File: config.mk
export PLATFORM = asap7
export DESIGN_NAME = serial_iter_comparator
export DESIGN_NICKNAME = d
export VERILOG_FILES = /design/src/rtl/serial_iter_comparator_pkg.sv /design/src/rtl/serial_iter_comparator_chunk.sv /design/src/rtl/serial_iter_comparator.sv
export SDC_FILE = /design/constraint.sdc
export NUM_CORES = 1
export LEC_CHECK = 0
export BUFFER_PORTS_ARGS = -buffer_cell BUFx2_ASAP7_75t_R
export CORE_UTILIZATION = 60
export CORNER = BC
export CTS_CLUSTER_SIZE = 14
export DETAILED_ROUTE_END_ITERATION = 8
export GPL_TIMING_DRIVEN = 0
export PLACE_DENSITY_LB_ADDON = 0.08
export SKIP_CTS_REPAIR_TIMING = 1
export SYNTH_ARGS = -nofsm -noshare
export SYNTH_HDL_FRONTEND = slang
export SYNTH_HIERARCHICAL = 1
export SYNTH_MINIMUM_KEEP_SIZE = 0
export SYNTH_SLANG_ARGS = --single-unit
File: constraint.sdc
# times in ps, capacitances in fF
create_clock -name clk -period 561 [get_ports clk]
set_clock_uncertainty 15 [all_clocks]
set_input_delay 112.2 -clock clk [delete_from_list [all_inputs] [get_ports clk]]
set_output_delay 112.2 -clock clk [all_outputs]
set_load 1 [all_outputs]
File: src/rtl/serial_iter_comparator_pkg.sv
// Shared types for the serial iterative comparator.
//   state_t : FSM state encoding (IDLE, RUN, DONE), also exposed on the
//             top-level fsm_state debug port.
//   rel_t   : running A-vs-B relation accumulated chunk by chunk.
//   rel_from: folds one chunk's gt/lt flags into a relation, keeping
//             the supplied fallback when the chunk pair is equal.
package serial_iter_comparator_pkg;

  typedef enum logic [1:0] {
    ST_IDLE = 2'd0,
    ST_RUN  = 2'd1,
    ST_DONE = 2'd2
  } state_t;

  typedef enum logic [1:0] {
    REL_EQ = 2'd0,
    REL_GT = 2'd1,
    REL_LT = 2'd2
  } rel_t;

  function automatic rel_t rel_from(input logic chunk_gt, input logic chunk_lt,
                                    input rel_t hold);
    rel_t r;
    if (chunk_gt)      r = REL_GT;
    else if (chunk_lt) r = REL_LT;
    else               r = hold;
    return r;
  endfunction

endpackage

File: src/rtl/serial_iter_comparator_chunk.sv
// Combinational K-bit unsigned compare cell, built as the classic
// iterative bit-cell chain running from the LSB up to the MSB.
// Ports:
//   a, b : K-bit chunk operands
//   gt   : a > b
//   lt   : a < b
module serial_iter_comparator_chunk #(
  parameter int K = 1
) (
  input  logic [K-1:0] a,
  input  logic [K-1:0] b,
  output logic         gt,
  output logic         lt
);

  // g_c[i] / l_c[i] hold the relation of bits [i-1:0]. A higher bit that
  // differs decides the relation; an equal bit passes the lower result up.
  logic [K:0] g_c;
  logic [K:0] l_c;

  always_comb begin
    g_c = '0;
    l_c = '0;
    for (int i = 0; i < K; i++) begin
      g_c[i+1] = (a[i] & ~b[i]) | ((a[i] ~^ b[i]) & g_c[i]);
      l_c[i+1] = (~a[i] & b[i]) | ((a[i] ~^ b[i]) & l_c[i]);
    end
  end

  assign gt = g_c[K];
  assign lt = l_c[K];

endmodule

File: src/rtl/serial_iter_comparator.sv
// Serial unsigned comparator: compares two N-bit words K bits per clock.
// dir=0 walks LSB chunk first (later, more significant chunks override),
// dir=1 walks MSB chunk first (first differing chunk decides, with an
// optional early exit).
// Ports:
//   clk, rst_n      : clock, asynchronous active-low reset
//   start, dir, A, B: request, direction and operands (captured on accept)
//   busy            : high while a compare is running
//   done            : one-cycle pulse, result registers updated
//   zout, gt, eq    : A<=B, A>B, A==B; held until the next done
//   fsm_state       : current FSM state, for observation
//
// Handshake: start is sampled on any rising edge where the FSM is not in
// RUN (i.e. busy==0); that edge captures A, B and dir. While busy==1,
// start is ignored. done rises for exactly one cycle after the edge that
// finishes the compare, and zout/gt/eq change only on that same edge.
module serial_iter_comparator
  import serial_iter_comparator_pkg::*;
#(
  parameter int N          = 8,
  parameter int K          = 1,
  parameter int EARLY_EXIT = 1
) (
  input  logic         clk,
  input  logic         rst_n,
  input  logic         start,
  input  logic         dir,
  input  logic [N-1:0] A,
  input  logic [N-1:0] B,
  output logic         busy,
  output logic         done,
  output logic         zout,
  output logic         gt,
  output logic         eq,
  output state_t       fsm_state
);

  localparam int C  = N / K;
  localparam int CW = $clog2(C + 1);
  localparam logic [CW-1:0] LAST = CW'(C - 1);

  state_t         state;
  state_t         state_next;
  logic [N-1:0]   sh_a;
  logic [N-1:0]   sh_b;
  logic           dir_q;
  logic [CW-1:0]  cnt;
  rel_t           rel;
  rel_t           rel_next;
  logic [K-1:0]   ch_a;
  logic [K-1:0]   ch_b;
  logic           ch_gt;
  logic           ch_lt;
  logic           accept;
  logic           finish;
  logic           last_chunk;
  logic           early;

  // The chunk under test always sits at the end of the shift register
  // that the current direction consumes from.
  assign ch_a = dir_q ? sh_a[N-1 -: K] : sh_a[K-1:0];
  assign ch_b = dir_q ? sh_b[N-1 -: K] : sh_b[K-1:0];

  serial_iter_comparator_chunk #(.K(K)) u_chunk (
    .a  (ch_a),
    .b  (ch_b),
    .gt (ch_gt),
    .lt (ch_lt)
  );

  // LSB-first: every chunk is more significant than the ones before, so a
  // differing chunk overrides. MSB-first: the first difference is final.
  always_comb begin
    rel_next = rel;
    if (dir_q) begin
      if (rel == REL_EQ) rel_next = rel_from(ch_gt, ch_lt, REL_EQ);
    end else begin
      rel_next = rel_from(ch_gt, ch_lt, rel);
    end
  end

  assign last_chunk = (cnt == LAST);
  assign early      = (EARLY_EXIT != 0) && dir_q && (ch_gt || ch_lt);
  assign accept     = start && (state != ST_RUN);
  assign finish     = (state == ST_RUN) && (last_chunk || early);

  // FSM state register
  always_ff @(posedge clk or negedge rst_n) begin
    if (!rst_n) state <= ST_IDLE;
    else        state <= state_next;
  end

  // FSM next-state logic
  always_comb begin
    state_next = state;
    case (state)
      ST_IDLE: if (start) state_next = ST_RUN;
      ST_RUN:  if (finish) state_next = ST_DONE;
      ST_DONE: state_next = start ? ST_RUN : ST_IDLE;
      default: state_next = ST_IDLE;
    endcase
  end

  // Datapath: operand shift registers, chunk counter, relation and results
  always_ff @(posedge clk or negedge rst_n) begin
    if (!rst_n) begin
      sh_a  <= '0;
      sh_b  <= '0;
      dir_q <= 1'b0;
      cnt   <= '0;
      rel   <= REL_EQ;
      zout  <= 1'b0;
      gt    <= 1'b0;
      eq    <= 1'b0;
    end else if (accept) begin
      sh_a  <= A;
      sh_b  <= B;
      dir_q <= dir;
      cnt   <= '0;
      rel   <= REL_EQ;
    end else if (state == ST_RUN) begin
      sh_a <= dir_q ? (sh_a << K) : (sh_a >> K);
      sh_b <= dir_q ? (sh_b << K) : (sh_b >> K);
      cnt  <= cnt + CW'(1);
      rel  <= rel_next;
      if (finish) begin
        gt   <= (rel_next == REL_GT);
        eq   <= (rel_next == REL_EQ);
        zout <= (rel_next != REL_GT);
      end
    end
  end

  assign busy      = (state == ST_RUN);
  assign done      = (state == ST_DONE);
  assign fsm_state = state;

endmodule
File: asap7_excerpts/config.mk
# Excerpt of asap7/config.mk
# The design's config.mk overrides what is set with ?=.
export DONT_USE_CELLS          = *x1p*_ASAP7* *xp*_ASAP7*
export DONT_USE_CELLS          += SDF* ICG*
export PLACE_DENSITY ?= 0.60
export MIN_ROUTING_LAYER       ?= M2
export MIN_CLK_ROUTING_LAYER   ?= M4
export MAX_ROUTING_LAYER       ?= M7
File: asap7_excerpts/tech.lef
# Excerpt of asap7/lef/asap7_tech_1x_201209.lef
LAYER M1
  TYPE ROUTING ;
  DIRECTION VERTICAL ;
  PITCH 0.036 ;
  WIDTH 0.018 ;
END M1
LAYER M2
  TYPE ROUTING ;
  DIRECTION HORIZONTAL ;
  WIDTH 0.018 ;
  PITCH 0.045 0.036 ;
END M2
LAYER M3
  TYPE ROUTING ;
  DIRECTION VERTICAL ;
  PITCH 0.036 ;
  WIDTH 0.018 ;
END M3
LAYER M4
  TYPE ROUTING ;
  DIRECTION HORIZONTAL ;
  PITCH 0.048 ;
  WIDTH 0.024 ;
END M4
LAYER M5
  TYPE ROUTING ;
  DIRECTION VERTICAL ;
  PITCH 0.048 ;
  WIDTH 0.024 ;
END M5
LAYER M6
  TYPE ROUTING ;
  DIRECTION HORIZONTAL ;
  PITCH 0.064 ;
  WIDTH 0.032 ;
END M6
LAYER M7
  TYPE ROUTING ;
  DIRECTION VERTICAL ;
  PITCH 0.064 ;
  WIDTH 0.032 ;
  TYPE ROUTING ;
  DIRECTION VERTICAL ;
END M7
# Excerpt of asap7/lef/asap7sc7p5t_28_R_1x_220121a.lef
SITE asap7sc7p5t
  CLASS CORE ;
  SIZE 0.054 BY 0.270 ;
END asap7sc7p5t
File: asap7_excerpts/setRC.tcl
# Excerpt of asap7/setRC.tcl
# kohm/um and fF/um, for estimates until the routed wires are extracted.
set_layer_rc -layer M2 -resistance 4.62311E-02 -capacitance 1.84542E-01
set_layer_rc -layer M3 -resistance 3.63251E-02 -capacitance 1.53955E-01
set_layer_rc -layer M4 -resistance 2.03083E-02 -capacitance 1.89434E-01
set_layer_rc -layer M5 -resistance 1.93005E-02 -capacitance 1.71593E-01
set_layer_rc -layer M6 -resistance 1.18619E-02 -capacitance 1.76146E-01
set_layer_rc -layer M7 -resistance 1.25311E-02 -capacitance 1.47030E-01
set_wire_rc -signal -resistance 3.23151E-02 -capacitance 1.73323E-01
set_wire_rc -clock -resistance 5.13971E-02 -capacitance 1.44549E-01
File: asap7_excerpts/cells.lib
/* Parts of the Liberty data used for synthesis and timing (excerpt, values as in the source).
   Cells: for some kinds of gate, the type with the most instances after synthesis (run 1). It also
   covers part of the worst setup path after synthesis (run 1). Delay tables are given for some arcs
   of that path. Where several tables fit an arc's edges, the slowest sets its delay; tables that
   set no delay on this path are left out. Units and nominal conditions, the same in each file, are
   given once. Other cells, attributes and tables are omitted. */
/* asap7/lib/NLDM/asap7sc7p5t_AO_RVT_FF_nldm_211120.lib.gz */
library (asap7sc7p5t_AO_RVT_FF_nldm_211120) {
  delay_model : table_lookup;
  capacitive_load_unit (1,ff);
  leakage_power_unit : "1pW";
  time_unit : "1ps";
  voltage_unit : "1V";
  nom_temperature : 0;
  nom_voltage : 0.77;
  operating_conditions (PVT_0P77V_0C) {
    process : 1;
    temperature : 0;
    voltage : 0.77;
  }
  cell (AO21x1_ASAP7_75t_R) {
    area : 0.08748;
    leakage_power () {
      value : 82.0151;
    }
    pin (Y) {
      direction : output;
      function : "(A1 * A2) + (B)";
    }
    pin (A1) {
      direction : input;
      capacitance : 0.620008;
    }
    pin (A2) {
      direction : input;
      capacitance : 0.634173;
    }
    pin (B) {
      direction : input;
      capacitance : 0.634463;
    }
  }
}
/* asap7/lib/NLDM/asap7sc7p5t_INVBUF_RVT_FF_nldm_220122.lib.gz */
library (asap7sc7p5t_INVBUF_RVT_FF_nldm_211120) {
  lu_table_template (delay_template_7x7_x1) {
    variable_1 : input_net_transition;
    variable_2 : total_output_net_capacitance;
  }
  cell (BUFx2_ASAP7_75t_R) {
    area : 0.0729;
    pin (Y) {
      direction : output;
      function : "A";
      timing () {
        related_pin : "A";
        timing_sense : positive_unate;
        timing_type : combinational;
        cell_fall (delay_template_7x7_x1) {
          index_1 ("5, 10, 20, 40, 80, 160, 320");
          index_2 ("1.44, 2.88, 5.76, 11.52, 23.04, 46.08, 92.16");
          values ( \
            "13.3951, 15.6055, 19.421, 26.363, 39.8217, 66.6058, 120.096", \
            "15.033, 17.2451, 21.0313, 27.9712, 41.4448, 68.2199, 121.71", \
            "18.1586, 20.3794, 24.1683, 31.066, 44.5322, 71.325, 124.821", \
            "22.9131, 25.2633, 29.1814, 36.1697, 49.6531, 76.4239, 129.922", \
            "29.5341, 32.0679, 36.0939, 43.2757, 56.7233, 83.4518, 136.725", \
            "38.7051, 41.5085, 45.8997, 53.2235, 66.7106, 93.3994, 146.873", \
            "51.8613, 55.0698, 59.9474, 67.7138, 81.4166, 108.192, 161.789" \
          );
        }
      }
    }
    pin (A) {
      direction : input;
      capacitance : 0.577042;
    }
  }
  cell (INVx1_ASAP7_75t_R) {
    area : 0.04374;
    leakage_power () {
      value : 32.6162;
    }
    pin (Y) {
      direction : output;
      function : "!A";
    }
    pin (A) {
      direction : input;
      capacitance : 0.683716;
    }
  }
}
/* asap7/lib/NLDM/asap7sc7p5t_OA_RVT_FF_nldm_211120.lib.gz */
library (asap7sc7p5t_OA_RVT_FF_nldm_211120) {
  lu_table_template (delay_template_7x7_x1) {
    variable_1 : input_net_transition;
    variable_2 : total_output_net_capacitance;
  }
  cell (OA21x2_ASAP7_75t_R) {
    area : 0.10206;
    pin (Y) {
      direction : output;
      function : "(A1 * B) + (A2 * B)";
      timing () {
        related_pin : "B";
        timing_sense : positive_unate;
        timing_type : combinational;
        when : "(A1 * !A2)";
        cell_rise (delay_template_7x7_x1) {
          index_1 ("5, 10, 20, 40, 80, 160, 320");
          index_2 ("1.44, 2.88, 5.76, 11.52, 23.04, 46.08, 92.16");
          values ( \
            "16.2206, 18.7715, 23.1502, 31.1067, 46.4611, 76.8978, 137.659", \
            "17.1387, 19.688, 24.067, 32.0298, 47.3849, 77.8255, 138.587", \
            "18.9316, 21.4773, 25.8598, 33.8223, 49.1643, 79.6105, 140.368", \
            "21.713, 24.3251, 28.7729, 36.8195, 52.1936, 82.6403, 143.418", \
            "25.7161, 28.3808, 32.8934, 40.9589, 56.4464, 86.9932, 147.727", \
            "31.0501, 33.8855, 38.5195, 46.6284, 62.1785, 92.6434, 153.608", \
            "37.5161, 40.666, 45.6937, 54.1401, 69.7116, 100.244, 161.192" \
          );
        }
      }
    }
    pin (A1) {
      direction : input;
      capacitance : 0.618357;
    }
    pin (A2) {
      direction : input;
      capacitance : 0.64849;
    }
    pin (B) {
      direction : input;
      capacitance : 0.636321;
    }
  }
}
/* asap7/lib/NLDM/asap7sc7p5t_SIMPLE_RVT_FF_nldm_211120.lib.gz */
library (asap7sc7p5t_SIMPLE_RVT_FF_nldm_250407) {
  lu_table_template (delay_template_7x7) {
    variable_1 : input_net_transition;
    variable_2 : total_output_net_capacitance;
  }
  cell (NOR2x1_ASAP7_75t_R) {
    area : 0.08748;
    pin (Y) {
      direction : output;
      function : "(!A * !B)";
      timing () {
        related_pin : "B";
        timing_sense : negative_unate;
        timing_type : combinational;
        cell_fall (delay_template_7x7) {
          index_1 ("5, 10, 20, 40, 80, 160, 320");
          index_2 ("0.72, 1.44, 2.88, 5.76, 11.52, 23.04, 46.08");
          values ( \
            "5.76459, 7.58798, 11.061, 17.8188, 31.1867, 57.8425, 111.108", \
            "7.09374, 9.07232, 12.5792, 19.3799, 32.7821, 59.4597, 112.744", \
            "8.81029, 11.4265, 15.6103, 22.5113, 35.9617, 62.696, 115.993", \
            "11.1162, 14.5169, 20.0074, 28.5541, 42.3803, 69.1332, 122.453", \
            "14.1667, 18.6409, 25.8586, 37.1815, 54.4579, 82.1005, 135.469", \
            "18.2503, 24.149, 33.5791, 48.4299, 71.3225, 106.142, 161.47", \
            "23.5388, 31.4111, 43.8414, 63.4648, 93.5587, 139.744, 209.659" \
          );
        }
      }
    }
    pin (A) {
      direction : input;
      capacitance : 1.08944;
    }
    pin (B) {
      direction : input;
      capacitance : 1.10419;
    }
  }
}
/* asap7/lib/NLDM/asap7sc7p5t_SEQ_RVT_FF_nldm_220123.lib */
library (asap7sc7p5t_SEQ_RVT_FF_nldm_220123) {
  cell (DFFASRHQNx1_ASAP7_75t_R) {
    area : 0.37908;
    leakage_power () {
      value : 190.671;
    }
    pin (QN) {
      direction : output;
      function : "IQN";
    }
    pin (CLK) {
      direction : input;
      capacitance : 0.503152;
    }
    pin (D) {
      direction : input;
      capacitance : 0.623429;
    }
    pin (RESETN) {
      direction : input;
      capacitance : 0.802909;
    }
    pin (SETN) {
      direction : input;
      capacitance : 1.16446;
    }
    ff (IQN,IQNN) {
      clear : "!SETN";
      clocked_on : "CLK";
      next_state : "!D";
      preset : "!RESETN";
    }
  }
}
# Word-level counts from Yosys, hierarchy flattened
# Cells that the tools add are included.
totals:
  input_bits: 20
  regBits: 28
  wordCells: 56
op_classes:
  n_mux: 22
  eq_ne: 8
  n_bitwise: 5
  reduce_logical: 11
  add_sub_neg: 1
ops:
  columns: ["op", "n"]
  rows:
  - ["2-to-1 mux 8 bit", 6]
  - ["2-to-1 mux 2 bit", 10]
  - ["2-to-1 mux 4 bit", 2]
  - ["zero test 2 bit", 3]
  - ["!= test 2 x 1 -> 1 bit (second input constant)", 3]
  - ["case mux 2 bit (3 select lines)", 1]
  - ["adder 4 x 1 -> 4 bit (second input constant)", 1]
  - ["equality test 2 x 1 -> 1 bit (second input constant)", 2]
  - ["equality test 4 x 3 -> 1 bit (second input constant)", 1]
  - ["logical AND 1 bit", 3]
  - ["2-to-1 mux 1 bit", 3]
  - ["inverter 1 bit", 3]
  - ["AND reduction 3 bit", 1]
  - ["AND 1 bit", 2]
  - ["equality test 2 bit (second input constant)", 1]
  - ["logical OR 1 bit", 2]
  - ["!= test 2 bit (second input constant)", 1]
  - ["AND reduction 2 bit", 1]
  - ["nonzero test 2 bit", 1]

# Depth between registers and ports, before layout
# Gate-level depths: netlist (run 1).
logic_depth:
  depth_word: 9
  depth_mapped: 10

# Hierarchy
# Netlist (run 1), hierarchy kept.
by_module_without_submodules:
  columns: ["mod", "seq_area_each_um2", "cells_per_inst", "instances", "area_per_inst_um2"]
  rows:
  - ["serial_iter_comparator", 10.614, 185, 1, 24.465]
  - ["serial_iter_comparator_chunk", 0.000, 3, 1, 0.292]

# Worst setup path after synthesis (run 1)
# Ideal clock, no wire load.
synth_timing:
  path_type: "reg-to-reg"
  startpoint: "register dir_q"
  endpoint: "register eq"
  required_time_ps: 531.3
  n_path_buf: 2
  arrival_time_ps: 210.9
  setup_time_ps: 14.7
  setup_slack_ps: 320.5
  stages_incl_launch_ff: 11
  path_cell_list: "DFFASRHQNx1 > BUFx6f > BUFx2 > NAND2x1 > OA21x2 > INVx2 > NOR2x1 > NOR2x1 > OAI22x1 > AND5x1 > AO21x2"
synth_via:
  elab_cells_between_ends: 18
  classes_between: "mux (8); bitwise (4); reduce/logical (6)"
synth_rtl:
  columns: ["element", "line_no", "text"]
  rows:
  - ["start, declared", "serial_iter_comparator.sv:46", "logic dir_q;"]
  - ["start signal, assigned", "serial_iter_comparator.sv:118", "dir_q <= dir;"]
  - ["2-to-1 mux 1 bit *", "serial_iter_comparator.sv:62", "assign ch_b = dir_q ? sh_b[N-1 -: K] : sh_b[K-1:0];"]
  - ["net ch_b", "serial_iter_comparator.sv:51", "logic [K-1:0] ch_b;"]
  - ["AND 1 bit *", "serial_iter_comparator_chunk.sv:26", "l_c[i+1] = (~a[i] & b[i]) | ((a[i] ~^ b[i]) & l_c[i]);"]
  - ["net ch_lt", "serial_iter_comparator.sv:53", "logic ch_lt;"]
  - ["2-to-1 mux 2 bit / logical OR 1 bit (equally long branches)", "serial_iter_comparator_pkg.sv:25, serial_iter_comparator.sv:83", null]
  - ["2-to-1 mux 2 bit / logical AND 1 bit (equally long branches)", "serial_iter_comparator_pkg.sv:24, serial_iter_comparator.sv:83", null]
  - ["2-to-1 mux 2 bit / logical OR 1 bit (equally long branches)", "serial_iter_comparator.sv:76, serial_iter_comparator.sv:85", null]
  - ["2-to-1 mux 2 bit / logical AND 1 bit (equally long branches)", "serial_iter_comparator.sv:75, serial_iter_comparator.sv:85", null]
  - ["zero test 2 bit / AND reduction 3 bit (equally long branches)", null, null]
  - ["end signal, assigned", "serial_iter_comparator.sv:128", "eq <= (rel_next == REL_EQ);"]
  - ["end, declared", "serial_iter_comparator.sv:34", "output logic eq,"]
# Mark *: on every way through the listed nets, which the timed path passes. The rest lies on a longest branch.
# A chain may end at the register's enable or synchronous reset.

# Worst setup path after layout (run 1)
layout_timing:
  startpoint: "register state[0] (netlist: fsm_state[0])"
  endpoint: "output busy"
layout_via:
  elab_chain_cells: 1
layout_rtl:
  columns: ["element", "line_no", "text"]
  rows:
  - ["start, declared", "serial_iter_comparator.sv:42", "state_t state;"]
  - ["start signal, assigned", "serial_iter_comparator.sv:90", "else state <= state_next;"]
  - ["equality test 2 x 1 -> 1 bit", "serial_iter_comparator.sv:134", "assign busy = (state == ST_RUN);"]
  - ["end, declared", "serial_iter_comparator.sv:30", "output logic busy,"]
# No other way between the ends.

# The excerpt's cells in the synthesized netlist (run 1)
synth_cell_usage:
  columns: ["lib_cell", "n", "total_area_um2"]
  rows:
  - ["DFFASRHQNx1", 28, 10.614]
  - ["AO21x1", 25, 2.187]
  - ["INVx1", 24, 1.050]
  - ["OA21x2", 8, 0.816]
  - ["NOR2x1", 8, 0.700]
  - ["BUFx2", 8, 0.583]
  - ["types not in the excerpt (20)", 87, 8.806]
  - ["total", 188, 24.757]

# Cell delays on the worst setup path before layout (run 1)
# Ideal clock, no wire load.
synth_path_start:
  path_type: "reg-to-reg"
  launch_clk_at_ps: 0.0
synth_arcs:
  columns: ["lib_cell", "arc", "edge_in_out", "in_slew_ps", "fanout", "load_fF", "arc_delay_ps", "t_out_ps"]
  rows:
  - ["DFFASRHQNx1", "CLK to QN", "rise to fall", 0.0, 3, 2.52, 43.6, 43.6]
  - ["BUFx6f", "A to Y", "fall to fall", 24.9, 10, 9.02, 20.7, 64.4]
  - ["BUFx2", "A to Y", "fall to fall", 11.6, 10, 7.47, 23.6, 88.0]
  - ["NAND2x1", "A to Y", "fall to rise", 21.4, 1, 0.64, 12.3, 100.3]
  - ["OA21x2", "B to Y", "rise to rise", 12.6, 1, 1.32, 17.4, 117.7]
  - ["INVx2", "A to Y", "rise to fall", 8.7, 2, 2.19, 6.3, 124.0]
  - ["NOR2x1", "B to Y", "fall to rise", 7.5, 4, 2.89, 12.5, 136.5]
  - ["NOR2x1", "B to Y", "rise to fall", 20.2, 2, 1.61, 12.0, 148.5]
  - ["OAI22x1", "B1 to Y", "fall to rise", 13.3, 4, 3.50, 18.2, 166.7]
  - ["AND5x1", "E to Y", "rise to rise", 29.9, 1, 0.63, 31.5, 198.2]
  - ["AO21x2", "B to Y", "rise to rise", 12.2, 1, 0.62, 12.7, 210.9]
synth_path_end:
  arrival_time_ps: 210.9
  required_time_ps: 531.3
  setup_slack_ps: 320.5

==> results of run 1 <==
-- layer usage --
| layer | track usage [%] | up-vias | wire length (um) |
|---|---|---|---|
| M3 | 16.8 | 118 | 220 |
| M5 | 2.96 | 0 | 17 |
| M6 | 0 | 0 | 0 |
| M1 | - | 709 | - |
| M7 | 0 | - | 0 |
| M4 | 2.22 | 16 | 46 |
| M2 | 19.2 | 986 | 158 |
-- cells in the mapped netlist (all sizes together) --
| master | number | area [um2] |
|---|---|---|
| AOI21 | 1 | 0.117 |
| INV | 27 | 1.27 |
| OA21 | 8 | 0.816 |
| OAI22 | 2 | 0.292 |
| OR3 | 3 | 0.277 |
| AO21 | 37 | 3.41 |
| DFFASRHQN | 28 | 10.6 |
| NAND2 | 20 | 1.81 |
| AND3 | 4 | 0.350 |
| BUF | 11 | 1.02 |
| AND4 | 1 | 0.102 |
| NOR2 | 8 | 0.700 |
| AND2 | 15 | 1.37 |
| OAI21 | 5 | 0.583 |
| OA211 | 15 | 1.75 |
| AO32 | 1 | 0.117 |
| TIEHI | 1 | 0.0437 |
| AND5 | 1 | 0.117 |
-- sequential cells by signal, indices dropped and copies added, names as in the netlist --
| name | count |
|---|---|
| sh_b | 8 |
| cnt | 4 |
| fsm_state | 2 |
| gt | 1 |
| eq | 1 |
| zout | 1 |
| rel | 2 |
| sh_a | 8 |
| dir_q | 1 |
-- logic make-up after synthesis --
group                  after synthesis  synth area share [%]
buffers and inverters               38                  9.25
AND/OR/NAND/NOR                     52                  19.1
other                                1                 0.177
flip-flops                          28                  42.9
AO/OA/AOI/OAI                       69                  28.6
-- metrics by stage --
step | hold slack (ps) | power [W] | cell area, um2
after detailed placement | 24.6 | 0.000429 | 29.2
final | 24.7 | 0.000456 | 29.4
after global placement | 24.3 | 0.000427 | 29.2
after floorplan | 23.2 | 0.000393 | 25.9
after CTS | 24.9 | 0.000456 | 29.4
after global routing | 26.5 | 0.000474 | 29.4
-- critical path, stage by stage (launching register included) --
cell         delay, ps
DFFASRHQNx1         57
INVx4               12
NAND2x2             14
INVx3               13
BUFx6f              18
BUFx2               15
-- worst min path at each step --
stage                     start  endpoint  slack [ps]
after floorplan            zout      zout          23
after global placement     zout      zout          24
after detailed placement   zout      zout          25
after CTS                  zout      zout          25
after global routing       zout      zout          27
final                      zout      zout          25
-- power by group through the flow --
stage / clock, W / sequential [W] / combinational (W)
final: 0.0000286 / 0.000156 / 0.000271
after global routing: 0.0000308 / 0.000158 / 0.000284
after CTS: 0.0000289 / 0.000156 / 0.000271
after detailed placement: 0 / 0.000158 / 0.000270
after global placement: 0 / 0.000158 / 0.000269
after floorplan: 0 / 0.000155 / 0.000238
-- final cells by class --
| type | instances | area [um2] | share of cell area (%) |
|---|---|---|---|
| Multi-Input combinational cell | 121 | 11.8 | 40.2 |
| Sequential cell | 28 | 10.6 | 36.1 |
| Timing Repair Buffer | 26 | 1.90 | 6.45 |
| Tap cell | 46 | 1.34 | 4.56 |
| Inverter | 27 | 1.27 | 4.32 |
| Tie cell | 28 | 1.22 | 4.17 |
| Buffer | 11 | 1.02 | 3.47 |
| Clock buffer | 3 | 0.219 | 0.744 |
-- cells in the final DEF (no fill, tap or decap) --
master	n
BUFx2	37
DFFASRHQNx1	28
TIEHIx1	28
AO21x1	25
INVx1	24
NAND2x1	19
OA211x2	15
AND2x2	14
AO21x2	12
OA21x2	8
NOR2x1	8
OAI21x1	5
AND3x1	4
BUFx6f	3
OR3x1	2
OAI22x1	2
INVx4	1
NAND2x2	1
INVx3	1
OR3x2	1
AO32x1	1
AND4x1	1
AOI21x1	1
AND5x1	1
INVx2	1
AND2x4	1
==> impl_metrics.py, run 1 <==
metrics = {
    "status": {
        "status": "complete, no violations",
    },
    "placed_design": {
        "io_buffer_count": 26,
        "place_ws_ps": 309,
        "gp_congestion": 0.530,
        "place_inst": 287,
        "dp_hpwl_um": 332,
    },
    "sta": {
        "setup_viol": 0,
        "min_period_ps": 297,
        "slew_headroom_pct": 70.2,
        "setup_tns_ps": 0,
        "slew_viol_final": 0,
        "worstMarginPinSlew_ps": 95.4,
        "fmax_mhz": 3360,
        "period_share_pct": 53.0,
        "setup_ws_ps": 264,
        "grt_setup_unrepaired": "false",
        "hold_viol": 0,
    },
    "cells_and_area": {
        "finalNonFillerCells": 290,
        "fillers": 228,
        "nets": 266,
        "final_layout_size_suffix_gt1_share_pct": 38.9,
        "utilization_pct": 74.3,
        "synthToLayoutAreaGrowth_pct": 18.7,
        "antennaDiodeCount": 0,
    },
    "pwr": {
        "ir_drop_mv": 4.68,
        "comb_power_share_pct": 59.5,
        "power.net_switching_w": 0.000185,
        "p_leak_nw": 14.1,
        "clock_power_share_pct": 6.3,
        "swShare_pct": 40.5,
        "pwr_density_cell_mw_per_mm2": 15500,
        "seqPwrFrac_pct": 34.2,
        "p_int_w": 0.000271,
    },
    "routing": {
        "drtIter0Drc": 38,
        "wirelength_um": 442,
        "wl_per_cell_um": 1.52,
        "avgViaCountPerCell": 6.31,
        "drc": 0,
        "first_pass_iters": 4,
        "num_vias": 1829,
        "drtAntennaViolNets": 0,
    },
    "global_route": {
        "grt_max_degree": 29,
        "grtUsageTotal_pct": 8.39,
        "grt_pass1_vias": 1773,
        "grt_pass1_wl_um": 754,
        "grt-ovfl-total": 0,
    },
    "hold_path": {
        "hold_depth": 1,
        "hold_path.class": "register to register",
    },
    "yosys": {
        "synth_cell_type_count": 26,
        "synthCells": 188,
        "avgSynthCellArea_um2": 0.132,
        "ys_seq_area_share_pct": 42.9,
        "synth-warning-count": 33,
        "syn_area_um2": 24.8,
        "synth_seq_cells": 28,
    },
    "floorplanning": {
        "io_pins": 27,
        "rows": 23,
        "die-area_um2": 70.9,
        "die_x_um": 8.42,
        "core_area_um2": 39.6,
        "die_y_um": 8.42,
        "start_util_pct": 62.6,
    },
    "worst_setup_path": {
        "critPathMaxFanout": 10,
        "rrSetupSlack_ps": 301,
        "arrival_ps": 170,
        "crit_type": "register to output port",
        "cp.required_ps": 434,
        "end_kind": "output port",
        "setup.worst_path.end": "busy",
        "rr_startpoint": "dir_q",
        "start_kind": "register",
        "reg2regPathDepth": 10,
        "worstReg2RegEnd": "gt",
        "crit_start": "fsm_state[0]",
    },
    "cts": {
        "cts_inserted_buffers": 3,
        "cts_buffer_depth": 2,
        "cts.clk_slew.worst_paths_ps": 34,
        "clk_latency_ps": 38,
        "cts-htree-levels": 1,
        "cts_sinks": 28,
        "cts_tree": "done",
        "cts_root_buf": "BUFx2",
    },
    "job": {
        "drv_cap": 0,
    },
}
No activity file was read; power rests on OpenSTA's default activity.
==> run 2, diff against run 1 <==
--- a/config.mk
+++ b/config.mk
@@ -5,8 +5,9 @@
 export SDC_FILE = /design/constraint.sdc
 export NUM_CORES = 1
 export LEC_CHECK = 0
+export ABC_AREA = 1
 export BUFFER_PORTS_ARGS = -buffer_cell BUFx2_ASAP7_75t_R
-export CORE_UTILIZATION = 60
+export CORE_UTILIZATION = 52
 export CORNER = BC
 export CTS_CLUSTER_SIZE = 14
 export DETAILED_ROUTE_END_ITERATION = 8
==> constraint.sdc (replaced) <==
# times in ps, capacitances in fF
create_clock -name clk -period 250 [get_ports clk]
set_clock_uncertainty 15 [all_clocks]
set_input_delay 50 -clock clk [delete_from_list [all_inputs] [get_ports clk]]
set_output_delay 50 -clock clk [all_outputs]
set_load 1 [all_outputs]
==> impl_metrics.py, run 2 <==
metrics = {
    "cells_and_area": {
        "final_layout_size_suffix_gt1_share_pct": 24.1,
        "multiInputGateArea_um2": 12.9,
        "regArea_um2": 10.6,
        "final_common_cell": "BUFx2",
        "nets": 270,
        "fillers": 283,
        "top_regs": "sh_a x8, sh_b x8, cnt x4",
        "antennaDiodeCount": 0,
        "stdcell_area_um2": 31.1,
        "synthToLayoutAreaGrowth_pct": 19.9,
        "final_cell_mix": "BUFx2 (29), DFFASRHQNx1 (28), TIEHIx1 (28)",
    },
    "sta": {
        "hold_viol": 0,
        "setup_tns_ps": 0,
        "grt_setup_unrepaired": "false",
        "slew_headroom_pct": 70.5,
        "period_share_pct": 96.2,
        "worstMarginPinSlew_ps": 94.5,
        "fmax_mhz": 4160,
        "setup_viol": 0,
        "min_period_ps": 241,
        "slew_viol_final": 0,
    },
    "yosys": {
        "synth_seq_cells": 28,
        "yosysTopAreaCellShare_pct": 40.9,
        "ys.flop_type": "DFFASRHQNx1",
        "synthTopCellsByArea": "DFFASRHQNx1 (41%), NAND2x1 (8.4%), OAI21x1 (7.6%), NOR2x1 (6.7%), AOI22x1 (4.5%)",
        "syn_area_um2": 26.0,
        "synth_area_leader_cell": "DFFASRHQNx1",
        "synth_commonest_cells": "DFFASRHQNx1 (28), INVx1 (26), NAND2x1 (25)",
        "ys_seq_area_share_pct": 40.9,
        "synth_cell_type_count": 26,
        "synth-warning-count": 33,
        "avgSynthCellArea_um2": 0.137,
        "synthCells": 190,
        "synth-async-reset-ratio_pct": 100,
        "yosys.cell_count.top_type": "DFFASRHQNx1",
    },
    "hold_path": {
        "hold_start": "A[3]",
        "hold_path.class": "input port to register",
        "hold_depth": 3,
        "holdPathEnd": "sh_a[3]",
    },
    "pwr": {
        "p_leak_nw": 14.6,
        "swShare_pct": 47.8,
        "ir_drop_mv": 7.91,
        "power.net_switching_w": 0.000571,
        "clock_power_share_pct": 7.1,
        "p_int_w": 0.000624,
        "pwr_density_cell_mw_per_mm2": 38400,
        "seqPwrFrac_pct": 28.9,
        "comb_power_share_pct": 63.9,
    },
    "worst_setup_path": {
        "path_common_cell": "NAND2x1",
        "max_stage_delay_ps": 47,
        "arrival_ps": 251,
        "rrSetupSlack_ps": 9,
        "critPathMaxFanout": 10,
        "path_cells": "BUFx4f -> BUFx4f -> NOR2x1 -> AO21x1 -> INVx1 -> NOR2x1 -> OAI21x1 -> OAI21x1 -> NAND2x1 -> NAND2x1 -> NAND2x1",
        "cp.required_ps": 260,
        "crit_type": "register to register",
        "slowest_stage": "DFFASRHQNx1",
        "worstReg2RegEnd": "gt",
        "start_kind": "register",
        "end_kind": "register",
        "reg2regPathDepth": 11,
        "rr_startpoint": "dir_q",
    },
    "placed_design": {
        "dp_hpwl_um": 347,
        "gp_congestion": 0.511,
        "placed_area_um2": 30.4,
        "io_buffer_count": 25,
    },
    "routing": {
        "drtIter0Drc": 32,
        "avgViaCountPerCell": 6.17,
        "num_vias": 1844,
        "drtAntennaViolNets": 0,
        "first_pass_iters": 2,
        "drc": 0,
        "wirelength_um": 463,
        "wl_per_cell_um": 1.55,
    },
    "job": {
        "drv_cap": 0,
    },
    "global_route": {
        "grt_pass1_wl_um": 772,
        "grt-ovfl-total": 0,
        "grtUsagem2_pct": 16.6,
        "top_usage_layer": "M2",
        "grt_max_degree": 29,
        "m4_usage_pct": 1.86,
        "grtUsageTotal_pct": 7.47,
        "grt_util_m3_pct": 15.5,
        "grt_pass1_vias": 1727,
    },
    "cts": {
        "cts_tree": "done",
        "cts_inserted_buffers": 3,
        "clk_latency_ps": 39,
        "cts_sinks": 28,
        "cts_root_buf": "BUFx2",
        "cts-htree-levels": 1,
        "cts_buffer_depth": 2,
        "cts.clk_slew.worst_paths_ps": 35,
    },
    "floorplanning": {
        "die_x_um": 9.07,
        "start_util_pct": 54.8,
        "core_area_um2": 47.4,
        "die-area_um2": 82.2,
        "io_pins": 27,
        "die_y_um": 9.07,
        "rows": 25,
    },
    "status": {
        "status": "complete, no violations",
    },
}
[run 2: changes by cell type after synthesis, moves of 12 or more]
cell / delta
AO21x2: -12
AO21x1: -14
OA211x2: -15
OAI21x1: +12
NOR2x1: +12
[run 2: logic make-up after synthesis]
logic type | Yosys count | synth area share (%)
other | 1 | 0.168
DFF | 28 | 40.9
AOI/OAI and AO/OA | 56 | 25.3
buffers and inverters | 38 | 9.32
and+or+nand+nor | 66 | 23.7
xor gates and xnor gates | 1 | 0.617
[run 2: per-stage QoR]
stage	setup WS (ps)	hold slack [ps]	total power [W]	utilization, %	instances
floorplan	16.9	18.1	0.000999	-	217
global placement	1.43	24.1	0.00109	64.2	292
detailed placement	-0.363	25.2	0.00109	64.2	292
CTS	-7.72	2.98	0.00118	65.1	296
global route	2.04	2.15	0.00124	65.7	299
finish	9.49	3.46	0.00119	65.7	299
[run 2: cell type report]
type | count | area share (%)
Multi-Input combinational cell | 123 | 41.4
Inverter | 30 | 4.78
Sequential cell | 28 | 34.1
Buffer | 8 | 3.14
Timing Repair Buffer | 28 | 6.69
Tap cell | 50 | 4.68
Clock buffer | 4 | 1.26
Tie cell | 28 | 3.93
[run 2: how the worst max path moves through the flow]
stage               startpoint  endpoint  slack (ps)  depth (start not counted)
global placement         dir_q        gt           1                         11
CTS                      dir_q        gt          -8                         11
floorplan                dir_q        gt          17                         11
detailed placement       dir_q        gt        -0.4                         11
global route             dir_q        gt           2                         11
finish                   dir_q        gt           9                         11
[run 2: critical path: cells and delay by family (launching register included)]
| kind | cells | cell delay (ps) |
|---|---|---|
| AOI/OAI and AO/OA | 3 | 54 |
| buffers and inverters | 3 | 51 |
| DFF | 1 | 47 |
| and+or+nand+nor | 5 | 56 |
[run 2: layer usage]
layer / routed length [um] / up-vias
M1: - / 702
M2: 171 / 1025
M3: 230 / 99
M4: 43 / 18
M5: 18 / 0
M6: 0 / 0
M7: 0 / -
[run 2: power groups by stage]
stage          combinational [W]  sequential [W]  clock [W]
2_1_floorplan           0.000655        0.000343          0
3_3_place_gp            0.000741        0.000350          0
3_5_place_dp            0.000743        0.000351          0
4_1_cts                 0.000746        0.000346  0.0000867
5_1_grt                 0.000798        0.000350  0.0000902
6_report                0.000764        0.000345  0.0000854
